==> src/rtl/lvds_rx_phase_ctrl.sv <==
// LVDS 7:1 RX phase alignment: reset PLL, wait for lock, sweep psda over 16 steps
// against the clock-lane training word, then program the centre of the widest window.
// state     | meaning
// RST_PLL   | hold PLL in reset
// WAIT_LOCK | wait for stable synchronized lock
// SETTLE    | let the new psda settle
// CHECK     | compare valid words to training pattern
// NEXT      | advance phase or finish sweep
// SCAN      | two laps over pass map for widest window
// APPLY     | program centre or count a failed attempt
// DONE      | aligned, psda held
// FAIL      | retries exhausted
module lvds_rx_phase_ctrl #(
  parameter int         RST_CYCLES    = 16,
  parameter int         LOCK_CYCLES   = 1024,
  parameter int         SETTLE_CYCLES = 64,
  parameter int         CHECK_CYCLES  = 256,
  parameter int         MAX_RETRY     = 3,
  parameter logic [6:0] TRAIN_PATTERN = 7'b1100011,
  parameter logic [3:0] DUTYDA_VAL    = 4'b1000,
  parameter logic [3:0] FDLY_VAL      = 4'b0000
) (
  input  logic        clkin,
  input  logic        reset,
  input  logic        pll_lock,
  input  logic [6:0]  rx_word,
  input  logic        rx_valid,
  input  logic        realign,
  output logic        pll_reset,
  output logic [3:0]  psda,
  output logic [3:0]  dutyda,
  output logic [3:0]  fdly,
  output logic        align_done,
  output logic        align_fail,
  output logic [15:0] pass_map,
  output logic [4:0]  best_len
);

  localparam int MAX_A = (RST_CYCLES > LOCK_CYCLES) ? RST_CYCLES : LOCK_CYCLES;
  localparam int MAX_B = (SETTLE_CYCLES > CHECK_CYCLES) ? SETTLE_CYCLES : CHECK_CYCLES;
  localparam int MAXC  = (MAX_A > MAX_B) ? MAX_A : MAX_B;
  localparam int TW    = $clog2(MAXC + 1);
  localparam int RW    = $clog2(MAX_RETRY + 1);

  localparam logic [TW-1:0] RST_LOAD    = TW'(RST_CYCLES - 1);
  localparam logic [TW-1:0] LOCK_LOAD   = TW'(LOCK_CYCLES - 1);
  localparam logic [TW-1:0] SETTLE_LOAD = TW'(SETTLE_CYCLES - 1);
  localparam logic [TW-1:0] CHECK_LOAD  = TW'(CHECK_CYCLES - 1);

  typedef enum logic [3:0] {
    RST_PLL, WAIT_LOCK, SETTLE, CHECK, NEXT, SCAN, APPLY, DONE, FAIL
  } state_t;

  state_t        state;
  logic [TW-1:0] timer;
  logic [3:0]    idx;
  logic [15:0]   work_map;
  logic          seen, bad;
  logic [4:0]    scan_i, run, best;
  logic [3:0]    best_end;
  logic [RW-1:0] retry;
  logic          lock_s1, lock_s2;

  logic          word_ok, phase_pass, lock_lost, sweeping, attempt_fail;
  logic          retry_left, go_rst;
  logic [4:0]    run_nxt;
  logic [RW-1:0] retry_inc;

  assign dutyda = DUTYDA_VAL;
  assign fdly   = FDLY_VAL;

  assign word_ok    = (rx_word == TRAIN_PATTERN);
  // the last CHECK cycle's word counts toward the verdict
  assign phase_pass = (seen | rx_valid) & ~(bad | (rx_valid & ~word_ok));
  assign run_nxt    = pass_map[scan_i[3:0]] ? ((run == 5'd16) ? 5'd16 : run + 5'd1) : 5'd0;
  assign lock_lost  = ~lock_s2;
  assign sweeping   = (state == SETTLE) || (state == CHECK) || (state == NEXT) || (state == SCAN);
  assign attempt_fail = (sweeping && lock_lost) || (state == APPLY && best == 5'd0);
  assign retry_inc  = retry + RW'(1);
  assign retry_left = (int'(retry_inc) < MAX_RETRY);
  assign go_rst     = realign || (attempt_fail && retry_left) || (state == DONE && lock_lost);

  always_ff @(posedge clkin) begin
    if (reset) begin
      state      <= RST_PLL;
      timer      <= RST_LOAD;
      pll_reset  <= 1'b1;
      psda       <= 4'd0;
      idx        <= 4'd0;
      align_done <= 1'b0;
      align_fail <= 1'b0;
      pass_map   <= 16'd0;
      best_len   <= 5'd0;
      retry      <= '0;
      work_map   <= 16'd0;
      seen       <= 1'b0;
      bad        <= 1'b0;
      scan_i     <= 5'd0;
      run        <= 5'd0;
      best       <= 5'd0;
      best_end   <= 4'd0;
      lock_s1    <= 1'b0;
      lock_s2    <= 1'b0;
    end else begin
      lock_s1 <= pll_lock;
      lock_s2 <= lock_s1;
      if (go_rst) begin
        state      <= RST_PLL;
        timer      <= RST_LOAD;
        pll_reset  <= 1'b1;
        psda       <= 4'd0;
        idx        <= 4'd0;
        align_done <= 1'b0;
        align_fail <= 1'b0;
        retry      <= (realign || !attempt_fail) ? '0 : retry_inc;
      end else if (attempt_fail) begin
        state      <= FAIL;
        retry      <= retry_inc;
        align_fail <= 1'b1;
        align_done <= 1'b0;
        psda       <= 4'd0;
      end else begin
        case (state)
          RST_PLL: begin
            if (timer == '0) begin
              pll_reset <= 1'b0;
              timer     <= LOCK_LOAD;
              state     <= WAIT_LOCK;
            end else begin
              timer <= timer - TW'(1);
            end
          end
          WAIT_LOCK: begin
            if (lock_lost) begin
              timer <= LOCK_LOAD;
            end else if (timer == '0) begin
              work_map <= 16'd0;
              psda     <= idx;
              timer    <= SETTLE_LOAD;
              state    <= SETTLE;
            end else begin
              timer <= timer - TW'(1);
            end
          end
          SETTLE: begin
            if (timer == '0) begin
              seen  <= 1'b0;
              bad   <= 1'b0;
              timer <= CHECK_LOAD;
              state <= CHECK;
            end else begin
              timer <= timer - TW'(1);
            end
          end
          CHECK: begin
            if (rx_valid) begin
              seen <= 1'b1;
              if (!word_ok) bad <= 1'b1;
            end
            if (timer == '0) begin
              work_map[idx] <= phase_pass;
              state         <= NEXT;
            end else begin
              timer <= timer - TW'(1);
            end
          end
          NEXT: begin
            if (idx == 4'd15) begin
              pass_map <= work_map;
              scan_i   <= 5'd0;
              run      <= 5'd0;
              best     <= 5'd0;
              best_end <= 4'd0;
              state    <= SCAN;
            end else begin
              idx   <= idx + 4'd1;
              psda  <= idx + 4'd1;
              timer <= SETTLE_LOAD;
              state <= SETTLE;
            end
          end
          SCAN: begin
            // second lap lets windows that wrap past phase 15 accumulate
            run <= run_nxt;
            if (run_nxt > best) begin
              best     <= run_nxt;
              best_end <= scan_i[3:0];
            end
            scan_i <= scan_i + 5'd1;
            if (scan_i == 5'd31) state <= APPLY;
          end
          APPLY: begin
            psda       <= best_end - best[4:1];
            best_len   <= best;
            align_done <= 1'b1;
            state      <= DONE;
          end
          DONE: ;
          FAIL: ;
          default: state <= RST_PLL;
        endcase
      end
    end
  end

endmodule
==> config.mk <==
export PLATFORM = asap7
export DESIGN_NAME = lvds_rx_phase_ctrl
export DESIGN_NICKNAME = d
export VERILOG_FILES = /design/src/rtl/lvds_rx_phase_ctrl.sv
export SDC_FILE = /design/constraint.sdc
export NUM_CORES = 1
export LEC_CHECK = 0
export ABC_AREA = 1
export BUFFER_PORTS_ARGS = -buffer_cell BUFx3_ASAP7_75t_R
export CORE_ASPECT_RATIO = 1.1
export CORE_UTILIZATION = 49
export CORNER = TC
export DETAILED_ROUTE_END_ITERATION = 16
export PLACE_DENSITY = 0.75
export SLEW_MARGIN = 20
export SYNTH_ARGS = -nofsm -noshare
export SYNTH_HDL_FRONTEND = slang
export SYNTH_SLANG_ARGS = --single-unit
==> constraint.sdc <==
# times in ps, capacitances in fF
create_clock -name clkin -period 510 [get_ports clkin]
set_input_delay 153 -clock clkin [delete_from_list [all_inputs] [get_ports clkin]]
set_output_delay 153 -clock clkin [all_outputs]
set_load 2 [all_outputs]
-- After elaboration in Yosys (flattened, before gate mapping)
Index checks and enable logic that the tools add are counted.
- register bits: 88
- input bits: 12
- output and inout port bits: 36
- logic and storage cells: 159
- $add $sub $neg: 6
- order comparisons: 5
- eq/ne operators: 31
- muxes and demuxes: 48
- bitwise logic cells: 11
- reduce and logical (&&, ||, !) cells: 38
- operator list (kind ; count):
    2-to-1 mux 11 bit ; 6
    one-hot mux 11 bit (5 select lines) ; 1
    2-to-1 mux 16 bit ; 3
    2-to-1 mux 4 bit ; 12
    one-hot mux 16 bit (2 select lines) ; 1
    one-hot mux 4 bit (8 select lines) ; 1
    one-hot mux 5 bit (2 select lines) ; 3
    2-to-1 mux 5 bit ; 4
    bitwise mux 16 bit ; 1
    == test 4 x 3 -> 1 bit, second input constant ; 4
    AND reduction 4 bit ; 4
    != test 2 bit, second input constant ; 7
    AND reduction 7 bit ; 2
    != test 2 x 1 -> 1 bit, second input constant ; 6
    one-hot mux 4 bit (3 select lines) ; 1
    AND reduction 6 bit ; 2
    zero test 11 bit ; 1
    subtractor 11 x 1 -> 11 bit, second input constant ; 1
    adder 5 x 1 -> 5 bit, second input constant ; 2
    == test 5 bit, second input constant ; 2
    < comparator 4 x 5 -> 1 bit, second input constant ; 2
    AND reduction 5 bit ; 2
    != test 3 x 2 -> 1 bit, second input constant ; 3
    != test 3 bit, second input constant ; 3
    other kinds (31) ; 65

-- Depth between registers and ports, before layout
Gate-level depths: netlist of the first run.
- depth after elaboration: 11
- gate-level depth with buffers: 13
- mapped depth without buffers: 13

-- Worst setup path before layout of the first run
No wires, ideal clock.
- path kind: register to register
- start point: register state[3]
- end point: register work_map[7]
- setup time: 21.5 ps
- data arrival time: 360.4 ps
- data required time: 488.5 ps
- setup slack: 128.1 ps
- cell stages (with the launch flop): 13
- buffers on the path: 1
- period minus slack after synthesis: 381.9 ps
- cells stage by stage: DFFHQNx1 > NAND2x2 > NOR2x2 > AND2x2 > AOI21x1 > NAND2x2 > INVx2 > AND3x1 > NAND2x2 > NOR2x2 > BUFx12f > NAND2x1 > AOI21x1
- longest elaborated chain between the ends: 11
- ends and longest elaborated chain (element ; RTL line ; text):
    start, declared ; 54 ; state_t state;
    start signal, assigned ; 85 ; state <= RST_PLL;
    start signal, assigned ; 108 ; state <= RST_PLL;
    start signal, assigned ; 117 ; state <= FAIL;
    == test 4 x 2 -> 1 bit (on tied branches) ; 77, 123 ;
    logical OR 1 bit (3 in a row) ; 77 ; assign sweeping = (state == SETTLE) || (state == CHECK) || (state == NEXT) || (state == SCAN);
    logical AND 1 bit ; 78 ; assign attempt_fail = (sweeping && lock_lost) || (state == APPLY && best == 5'd0);
    logical OR 1 bit ; 78 ;
    logical AND 1 bit ; 81 ; assign go_rst = realign || (attempt_fail && retry_left) || (state == DONE && lock_lost);
    logical OR 1 bit (2 in a row) ; 81 ;
    inverter 1 bit (no source line) ; n/a ;
    AND reduction 6 bit (no source line) ; n/a ;
    end signal, assigned by index ; 161 ; work_map[idx] <= phase_pass;
    end, declared ; 57 ; logic [15:0] work_map;
Several ways; a longest one is shown, not always the timed one.
A chain may end at the register's enable or synchronous reset.

-- Worst setup path in the final report of the first run
- start point: register state[3]
- end point: register best[4]
- longest elaborated chain between the ends: 11
- ends and longest elaborated chain (element ; RTL line ; text):
    == test 4 x 2 -> 1 bit ; 77 ;
    logical OR 1 bit (3 in a row) ; 77 ;
    logical AND 1 bit ; 78 ;
    logical OR 1 bit ; 78 ;
    logical AND 1 bit ; 81 ;
    logical OR 1 bit (2 in a row) ; 81 ;
    inverter 1 bit (no source line) ; n/a ;
    AND reduction 5 bit (no source line) ; n/a ;
    end signal, assigned ; 186 ; best <= run_nxt;
    end, declared ; 59 ; logic [4:0] scan_i, run, best;
Several ways; a longest one is shown, not always the timed one.

==> results of run 1 <==
==> stage by stage <==
stage                     instance area [sq um]  total power (uW)
after floorplan                            79.8               223
after global placement                     83.7               224
after detailed placement                   83.7               224
after CTS                                  85.9               368
after global routing                       85.9               375
final                                      85.9               367
==> power groups by stage <==
stage          clock, uW  combinational (uW)  sequential [uW]
2_1_floorplan          0                10.3              212
3_3_place_gp           0                11.6              213
3_5_place_dp           0                11.8              213
4_1_cts              153                11.8              204
5_1_grt              159                12.4              204
6_report             152                11.9              204
==> per-layer routing <==
layer | up-vias | share of wire | wire, microns
M7 | - | 0 | 0
M6 | 0 | 0 | 0
M5 | 0 | 0.031 | 46
M4 | 45 | 0.073 | 110
M3 | 242 | 0.52 | 776
M2 | 3036 | 0.38 | 563
M1 | 2241 | - | -
==> cell families (layout without fill, tap and decap cells) <==
group / after synthesis / count (layout) / share of synthesized area
simple gates: 223 / 223 / 0.259
compound gates: 205 / 205 / 0.288
buf+inv: 152 / 178 / 0.102
flops: 88 / 88 / 0.323
xor+xnor: 11 / 11 / 0.0222
fa+ha+maj: 2 / 2 / 0.00513
other cells: 2 / 8 / 0.00110
==> layout by cell type, fill, tap and decap left out, types with 4 or more instances in the layout <==
cell type | Yosys | routed
AO21x1 | 23 | 23
OAI21x1 | 55 | 55
BUFx4 | 0 | 9
AND4x1 | 6 | 6
BUFx3 | 5 | 45
NOR2x2 | 5 | 5
NAND2x1 | 67 | 67
INVx2 | 5 | 5
INVx1 | 111 | 111
XOR2x2 | 8 | 8
TIELOx1 | 1 | 7
NAND2x2 | 4 | 4
AND2x2 | 17 | 17
DFFHQNx1 | 88 | 88
AND3x1 | 33 | 33
NOR2x1 | 69 | 69
OA21x2 | 53 | 53
AOI211x1 | 4 | 4
OR3x1 | 12 | 12
OA211x2 | 11 | 11
AOI21x1 | 52 | 52
==> state kept, by name, indices dropped and copies added, names as in the netlist <==
signal and cells:
psda 4, best_end 4, idx 4, pll_reset 1
best_len 5, best 5, lock_s2 1, align_fail 1
scan_i 5, retry 2, work_map 16, timer 11
bad 1, seen 1, run 5, state 4
pass_map 16, align_done 1, lock_s1 1
==> worst paths after layout <==
check	end	slack [ps]
min reg2reg	lock_s2	50
max reg2reg	best[4]	52
max	best[4]	52
min	lock_s2	50
==> worst register-to-register path: stages, from the launching register on <==
cell and delay, ps:
DFFHQNx1 80, NAND2x2 38, NOR2x2 24, AND2x2 33, AOI21x1 43, NAND2x2 31, AO21x1 69, AOI21x1 83
AND2x2 43, NOR2x2 11
==> cell type report <==
| type | count | share of cell area |
|---|---|---|
| multi-input cells | 441 | 0.532 |
| flip-flops and latches | 88 | 0.299 |
| inverters | 117 | 0.0607 |
| repair buffers | 45 | 0.0458 |
| well taps | 98 | 0.0332 |
| clock buffers | 14 | 0.0239 |
| tie cells | 8 | 0.00407 |
| clock inverters | 2 | 0.00204 |
==> reports/metrics.cfg, run 1 <==
[critical_path]
crit_cells = 9
cp-end-kind = flop
path_buf_inv = 0
slowest_delay_ps = 80
critPathRequiredTime_ps = 572
crit_fanout = 14
reg2reg_from = state[3]
cp_slowest_cell = DFFHQNx1
critical_path_class = reg2reg
reg2reg_depth = 9
worstPathArrival_ps = 520
start_kind = flop
crit_family = compound AO/OA/AOI/OAI gates
worstSetupStartpoint = state[3]
crit_chain = NAND2x2 -> NOR2x2 -> AND2x2 -> AOI21x1 -> NAND2x2 -> AO21x1 -> AOI21x1 -> AND2x2 -> NOR2x2

[global_routing]
use_m2 = 0.193
grt_first_pass_wirelength_microns = 2450
grt_usage = 0.0876
grt_max_degree = 36
grtUsagem4 = 0.0204
grt_pass1_vias = 5209
busiest_layer = M2
grt_util_m3 = 0.184
grt-ovfl-total = 0

[detailed_routing]
route.detailed.drc = 0
drtIter0Drc = 98
wl_per_cell_microns = 1.84
routed_wl_microns = 1500
first_pass_iters = 4
ant_nets = 0
vias_per_cell = 6.84
vias = 5564

[timing]
slew-limit-headroom = 0.608
setup_tns_ps = 0
rsz0062_at_grt = no
fin_crit_ps = 458
holdWs_ps = 49.7
fmax_mhz = 2180
finClkSkew_ps = 4.51
hold_viol = 0
worst-slew-pin-transition_ps = 126
setup_ws_ps = 51.9
slew_violations = 0
fin_crit_sh = 0.898
setup_viol = 0

[cts]
cts_setup_buffers = 0
cts_tree = done
cts_buffer_depth = 2
cts_num_sinks = 88
clkTransAtPathRegs_ps = 28
clk_latency_ps = 67
cts-htree-levels = 3
ctsResizeCount = 0
numCtsBuffers = 9
root_buffer = BUFx4
cts_hold_buffers = 0

[floorplan]
die_x_microns = 14.1
core_area_sq_um = 160
io_pins = 48
initial_utilization = 0.497
dieArea_sq_um = 217
rows = 49
die_h_microns = 15.4

[power]
power.share.clock = 0.413
swShare = 0.218
p_per_area_nw_per_um2 = 4270
ir_worst_vdd_v = 0.00182
intPower_uw = 287
switchingPower_uw = 80.1
seqPwrFrac = 0.554
pwr-share-comb = 0.032
p_leak_uw = 0.0876

[logic_synthesis]
syn_area_per_cell_sq_um = 0.116
yosys_warnings = 1
yosysUniqueCellTypes = 37
synth_seq_cells = 88
synth-seq-area-share = 0.323
syn-cell-area_sq_um = 79.5
synth_common_cells = 111 x INVx1, 88 x DFFHQNx1, 69 x NOR2x1, 67 x NAND2x1, 55 x OAI21x1
synth_ff_type = DFFHQNx1
yosysTopAreaCellShare = 0.323
synthCells = 683
synth_area_leaders = DFFHQNx1 32%, OAI21x1 8.1%, AOI21x1 7.6%, NOR2x1 7.6%, NAND2x1 7.4%
yosysMostFrequentCell = INVx1
yosys.area.top_type = DFFHQNx1
synthArstFlopShare = 0

[hold_path]
hp-class = reg2reg
hold_start = lock_s1
whs_path_depth = 1

[finish]
multi_input_area_sq_um = 45.7
n_fill_cell = 821
stdcell_count = 813
n_antenna_cell = 0
post-route-util = 0.537
seqCellArea_sq_um = 25.7
drive_gt1_frac = 0.239
area_growth_pct = 8.09
fin_nets = 724

[placed_design]
portBuffers = 39
dp_slack_ps = 62.3
gp_congestion = 0.583
dp_hpwl_microns = 1160
dp_cells = 797

[outcome]
outcome = finished, final reports clean

[run]
cap_viol_max_count = 0

(Power assumes the default switching activity.)
==> inputs of run 2 (changes only) <==
==> constraint.sdc (replaced) <==
# times in ps, capacitances in fF
create_clock -name clkin -period 510 [get_ports clkin]
set_input_delay 102 -clock clkin [delete_from_list [all_inputs] [get_ports clkin]]
set_output_delay 102 -clock clkin [all_outputs]
set_load 2 [all_outputs]
==> run 2 against run 1 <==
Effect of this change: non-clock buffer count stayed put; sequential cell count unchanged; combinational power barely moved; largest cell class unchanged; utilization up 0.28 points; total power increased by 1.1%; first-iteration DRC count up 32%; clock power rose by 3%; maximum frequency fell by 1.4%; highest routed layer unchanged; critical path depth stayed put; register-to-register slack worse by 6 ps.
==> reports/metrics.cfg, run 2 (synthesized netlist as in run 1, its figures left out) <==
[finish]
drive_gt1_frac = 0.239
fin_nets = 724
final_cell_mix = 111 x INVx1, 88 x DFFHQNx1, 69 x NOR2x1
n_antenna_cell = 0
fin_area_sq_um = 86.4
mostFrequentLayoutCell = INVx1
top_regs = pass_map: 16 flops, work_map: 16 flops, timer: 11 flops
area_growth_pct = 8.65

[critical_path]
crit_fanout = 14
reg2reg_from = state[3]
worstPathArrival_ps = 528
crit_chain = NAND2x2 -> NOR2x2 -> AND2x2 -> AOI21x1 -> NAND2x2 -> AO21x1 -> AOI21x1 -> AND2x2 -> NOR2x2
slowest_delay_ps = 81
r2r-end = best[4]
critPathRequiredTime_ps = 574
cp_slowest_cell = AOI21x1
cp-end-kind = flop
critical_path_class = reg2reg
start_kind = flop
reg2reg_depth = 9
r2r_setup_slack_ps = 45

[timing]
hold_viol = 0
worst-slew-pin-transition_ps = 133
rsz0062_at_grt = no
fin_crit_sh = 0.911
fmax_mhz = 2150
finClkSkew_ps = 6.33
holdWs_ps = 49.6
slew-limit-headroom = 0.585
slew_violations = 0
setup_viol = 0
setup_tns_ps = 0
fin_crit_ps = 465

[floorplan]
dieArea_sq_um = 217
die_h_microns = 15.4
core_area_sq_um = 160
io_pins = 48
initial_utilization = 0.497
rows = 49
die_x_microns = 14.1

[detailed_routing]
wl_per_cell_microns = 1.88
first_pass_iters = 3
vias_per_cell = 6.88
drtIter0Drc = 129
ant_nets = 0
routed_wl_microns = 1530
vias = 5593
route.detailed.drc = 0

[global_routing]
grt-ovfl-total = 0
grt_usage = 0.0889
grt_max_degree = 36
grt_pass1_vias = 5220
grt_first_pass_wirelength_microns = 2470

[cts]
cts_hold_buffers = 0
cts_buffer_depth = 2
numCtsBuffers = 9
ctsResizeCount = 0
clk_latency_ps = 69
root_buffer = BUFx4
cts_tree = done
cts_num_sinks = 88
cts_setup_buffers = 0
cts-htree-levels = 3
clkTransAtPathRegs_ps = 28

[run]
cap_viol_max_count = 0

[hold_path]
hp-class = reg2reg
hold_start = lock_s1
whs_path_depth = 1
whs_endpoint = lock_s2

[power]
p_leak_uw = 0.0877
ir_worst_vdd_v = 0.00203
p_per_area_nw_per_um2 = 4300

[placed_design]
dp_hpwl_microns = 1180
post_dp_cell_area_sq_um = 83.7
portBuffers = 39
gp_congestion = 0.567

[outcome]
outcome = finished, final reports clean

## run 2: cell count changes in the layout (fill, tap and decap cells not counted)
cell	previous run	this run
BUFx2	2	0
BUFx4f	1	0
CKINVDCx5p33	0	2
INVx3	2	3
## run 2: cell type report
class	instances	area, sq um
Clock buffer	11	1.79
Clock inverter	5	0.889
Fill cell	830	73.6
Inverter	117	5.22
Multi-Input combinational cell	441	45.7
Sequential cell	88	25.7
Tap cell	98	2.86
Tie cell	8	0.350
Timing Repair Buffer	45	3.94
## run 2: layer usage
layer  global-route usage  routed length [microns]  vias up
M3                  0.193                      811      245
M2                  0.191                      572     3055
M4                 0.0221                      109       52
M6                      0                        0        0
M5                 0.0226                       37        0
M1                      -                        -     2241
M7                      0                        0        -
## run 2: where the power goes
| group | leakage, uW | switching (uW) | internal [uW] |
|---|---|---|---|
| Clock | 0.00307 | 79.6 | 76.6 |
| Sequential | 0.0192 | 0.587 | 203 |
| Combinational | 0.0654 | 7.74 | 4.01 |
| Total | 0.0877 | 88.0 | 283 |
## run 2: how the worst max path moves through the flow
stage                   from           to  slack [ps]  cells past startpoint
floorplan           state[3]  work_map[7]         128                     12
global placement    state[1]      best[4]          64                      9
detailed placement  state[3]      best[4]          58                      9
CTS                 state[3]      best[4]          53                      9
global route        state[2]  work_map[2]          25                     12
finish              state[3]      best[4]          45                      9
## run 2: worst max-delay path: cells and delay by family, from the launching register on
family	cells	cell delay, ps
AOI/OAI and AO/OA	3	195
and+or+nand+nor	6	178
DFF	1	80
## run 2: per-stage QoR
step / util / std cells / power, uW / worst slack (ps)
2_1_floorplan: - / 689 / 223 / 128
3_3_place_gp: 0.523 / 797 / 224 / 63.9
3_5_place_dp: 0.523 / 797 / 224 / 57.6
4_1_cts: 0.540 / 813 / 373 / 52.9
5_1_grt: 0.540 / 813 / 379 / 25.1
6_report: 0.540 / 813 / 372 / 45.4
==> inputs of run 3 (changes only) <==
--- a/config.mk
+++ b/config.mk
@@ -7,11 +7,14 @@
 export LEC_CHECK = 0
 export ABC_AREA = 1
 export BUFFER_PORTS_ARGS = -buffer_cell BUFx3_ASAP7_75t_R
+export CELL_PAD_IN_SITES_DETAIL_PLACEMENT = 1
+export CELL_PAD_IN_SITES_GLOBAL_PLACEMENT = 2
 export CORE_ASPECT_RATIO = 1.1
-export CORE_UTILIZATION = 49
+export CORE_UTILIZATION = 39
 export CORNER = TC
+export CTS_CLUSTER_DIAMETER = 10
 export DETAILED_ROUTE_END_ITERATION = 16
-export PLACE_DENSITY = 0.75
+export PLACE_DENSITY = 0.88
 export SLEW_MARGIN = 20
 export SYNTH_ARGS = -nofsm -noshare
 export SYNTH_HDL_FRONTEND = slang
==> run 3 against run 2 <==
Effect of this change: sequential power about the same; clock-buffer cell count increased by 2; first-iteration DRC count is 59% lower; critical path type unchanged; critical endpoint is now best_end[0].
==> reports/metrics.cfg, run 3 (synthesized netlist as in run 1, its figures left out) <==
[timing]
setup_viol = 0
fin_crit_sh = 0.822
finClkSkew_ps = 5.60
fin_crit_ps = 419
holdWs_ps = 49.8
rsz0062_at_grt = no
worst-slew-pin-transition_ps = 116
hold_viol = 0
fmax_mhz = 2380
slew_violations = 0
setup_tns_ps = 0
slew-limit-headroom = 0.637

[critical_path]
reg2reg_depth = 11
critPathRequiredTime_ps = 570
cp-end-kind = flop
start_kind = flop
crit_fanout = 9
r2r_setup_slack_ps = 91
worstPathArrival_ps = 479
r2r-end = best_end[0]
reg2reg_from = state[2]
critical_path_class = reg2reg

[floorplan]
io_pins = 48
die_x_microns = 15.6
core_area_sq_um = 201
die_h_microns = 17.0
initial_utilization = 0.395
dieArea_sq_um = 265
rows = 55

[cts]
ctsResizeCount = 0
cts_tree = done
clkTransAtPathRegs_ps = 31
cts_setup_buffers = 0
cts-htree-levels = 3
cts_num_sinks = 88
root_buffer = BUFx4
cts_hold_buffers = 0
clk_latency_ps = 68
cts_buffer_depth = 2
numCtsBuffers = 9

[finish]
mostFrequentLayoutCell = INVx1
n_antenna_cell = 0
final_cell_mix = 111 x INVx1, 88 x DFFHQNx1, 69 x NOR2x1
area_growth_pct = 8.86
fin_area_sq_um = 86.6
top_regs = pass_map: 16 flops, work_map: 16 flops, timer: 11 flops
fin_nets = 725
stdcell_count = 826
n_fill_cell = 1300
drive_gt1_frac = 0.240

[global_routing]
grt-ovfl-total = 0
grt_usage = 0.0795
grt_pass1_vias = 5471
grt_first_pass_wirelength_microns = 2700
grt_max_degree = 36

[power]
p_leak_uw = 0.0882
p_per_area_nw_per_um2 = 4370
power_uw = 378
ir_worst_vdd_v = 0.00189

[run]
cap_viol_max_count = 0

[placed_design]
dp_hpwl_microns = 1310
gp_congestion = 0.570
portBuffers = 39
post_dp_cell_area_sq_um = 84.2
dp_cells = 810

[detailed_routing]
wl_per_cell_microns = 2.02
routed_wl_microns = 1670
vias = 5504
ant_nets = 0
drtIter0Drc = 53
route.detailed.drc = 0
vias_per_cell = 6.66
first_pass_iters = 4

[hold_path]
hold_start = lock_s1
whs_endpoint = lock_s2
hp-class = reg2reg
whs_path_depth = 1

[outcome]
outcome = finished, final reports clean

==> run 3: layout make-up <==
cell class                 instances  area [sq um]  share of cell area
multi-input combinational        441          45.7               0.528
tie                                8         0.350             0.00404
clock inverter                     3         0.292             0.00337
timing repair buffer              46          4.02              0.0465
inverter                         117          5.22              0.0603
sequential                        88          25.7               0.296
clock buffer                      13          2.11              0.0244
tap                              110          3.21              0.0371
==> run 3: power breakdown <==
group | leakage [uW] | internal (uW) | switching, uW
Sequential | 0.0192 | 203 | 0.602
Combinational | 0.0657 | 4.01 | 7.80
Clock | 0.00331 | 85.9 | 76.8
Total | 0.0882 | 293 | 85.2
==> run 3: worst max path at each step <==
stage,start,end,slack [ps],depth (start not counted)
2_1_floorplan,state[3],work_map[7],128,12
3_3_place_gp,scan_i[1],best[4],95,12
3_5_place_dp,scan_i[1],best[4],89,12
4_1_cts,scan_i[1],best[4],88,12
5_1_grt,scan_i[1],best[4],69,12
6_report,state[2],best_end[0],91,11
==> run 3: metal layers <==
layer  track usage  up-vias  routed length, microns
M1               -     2243                       -
M2           0.172     3032                     657
M3           0.173      183                     879
M4          0.0175       46                      87
M5          0.0210        0                      40
M6               0        0                       0
M7               0        -                       0
==> run 3: critical path, stage by stage, from the launching register on <==
cell	delay, ps
DFFHQNx1	73
INVx2	20
NAND2x2	25
NOR2x2	24
AND2x2	34
AOI21x1	43
NAND2x2	30
AO21x1	48
INVx2	28
OAI21x1	43
NAND2x1	27
AOI21x1	12
==> run 3: through the flow <==
step                worst slack, ps  utilization
finish                         90.6        0.430
global placement               95.1        0.418
global route                   69.2        0.430
detailed placement             89.2        0.418
floorplan                       128            -
CTS                            87.7        0.430
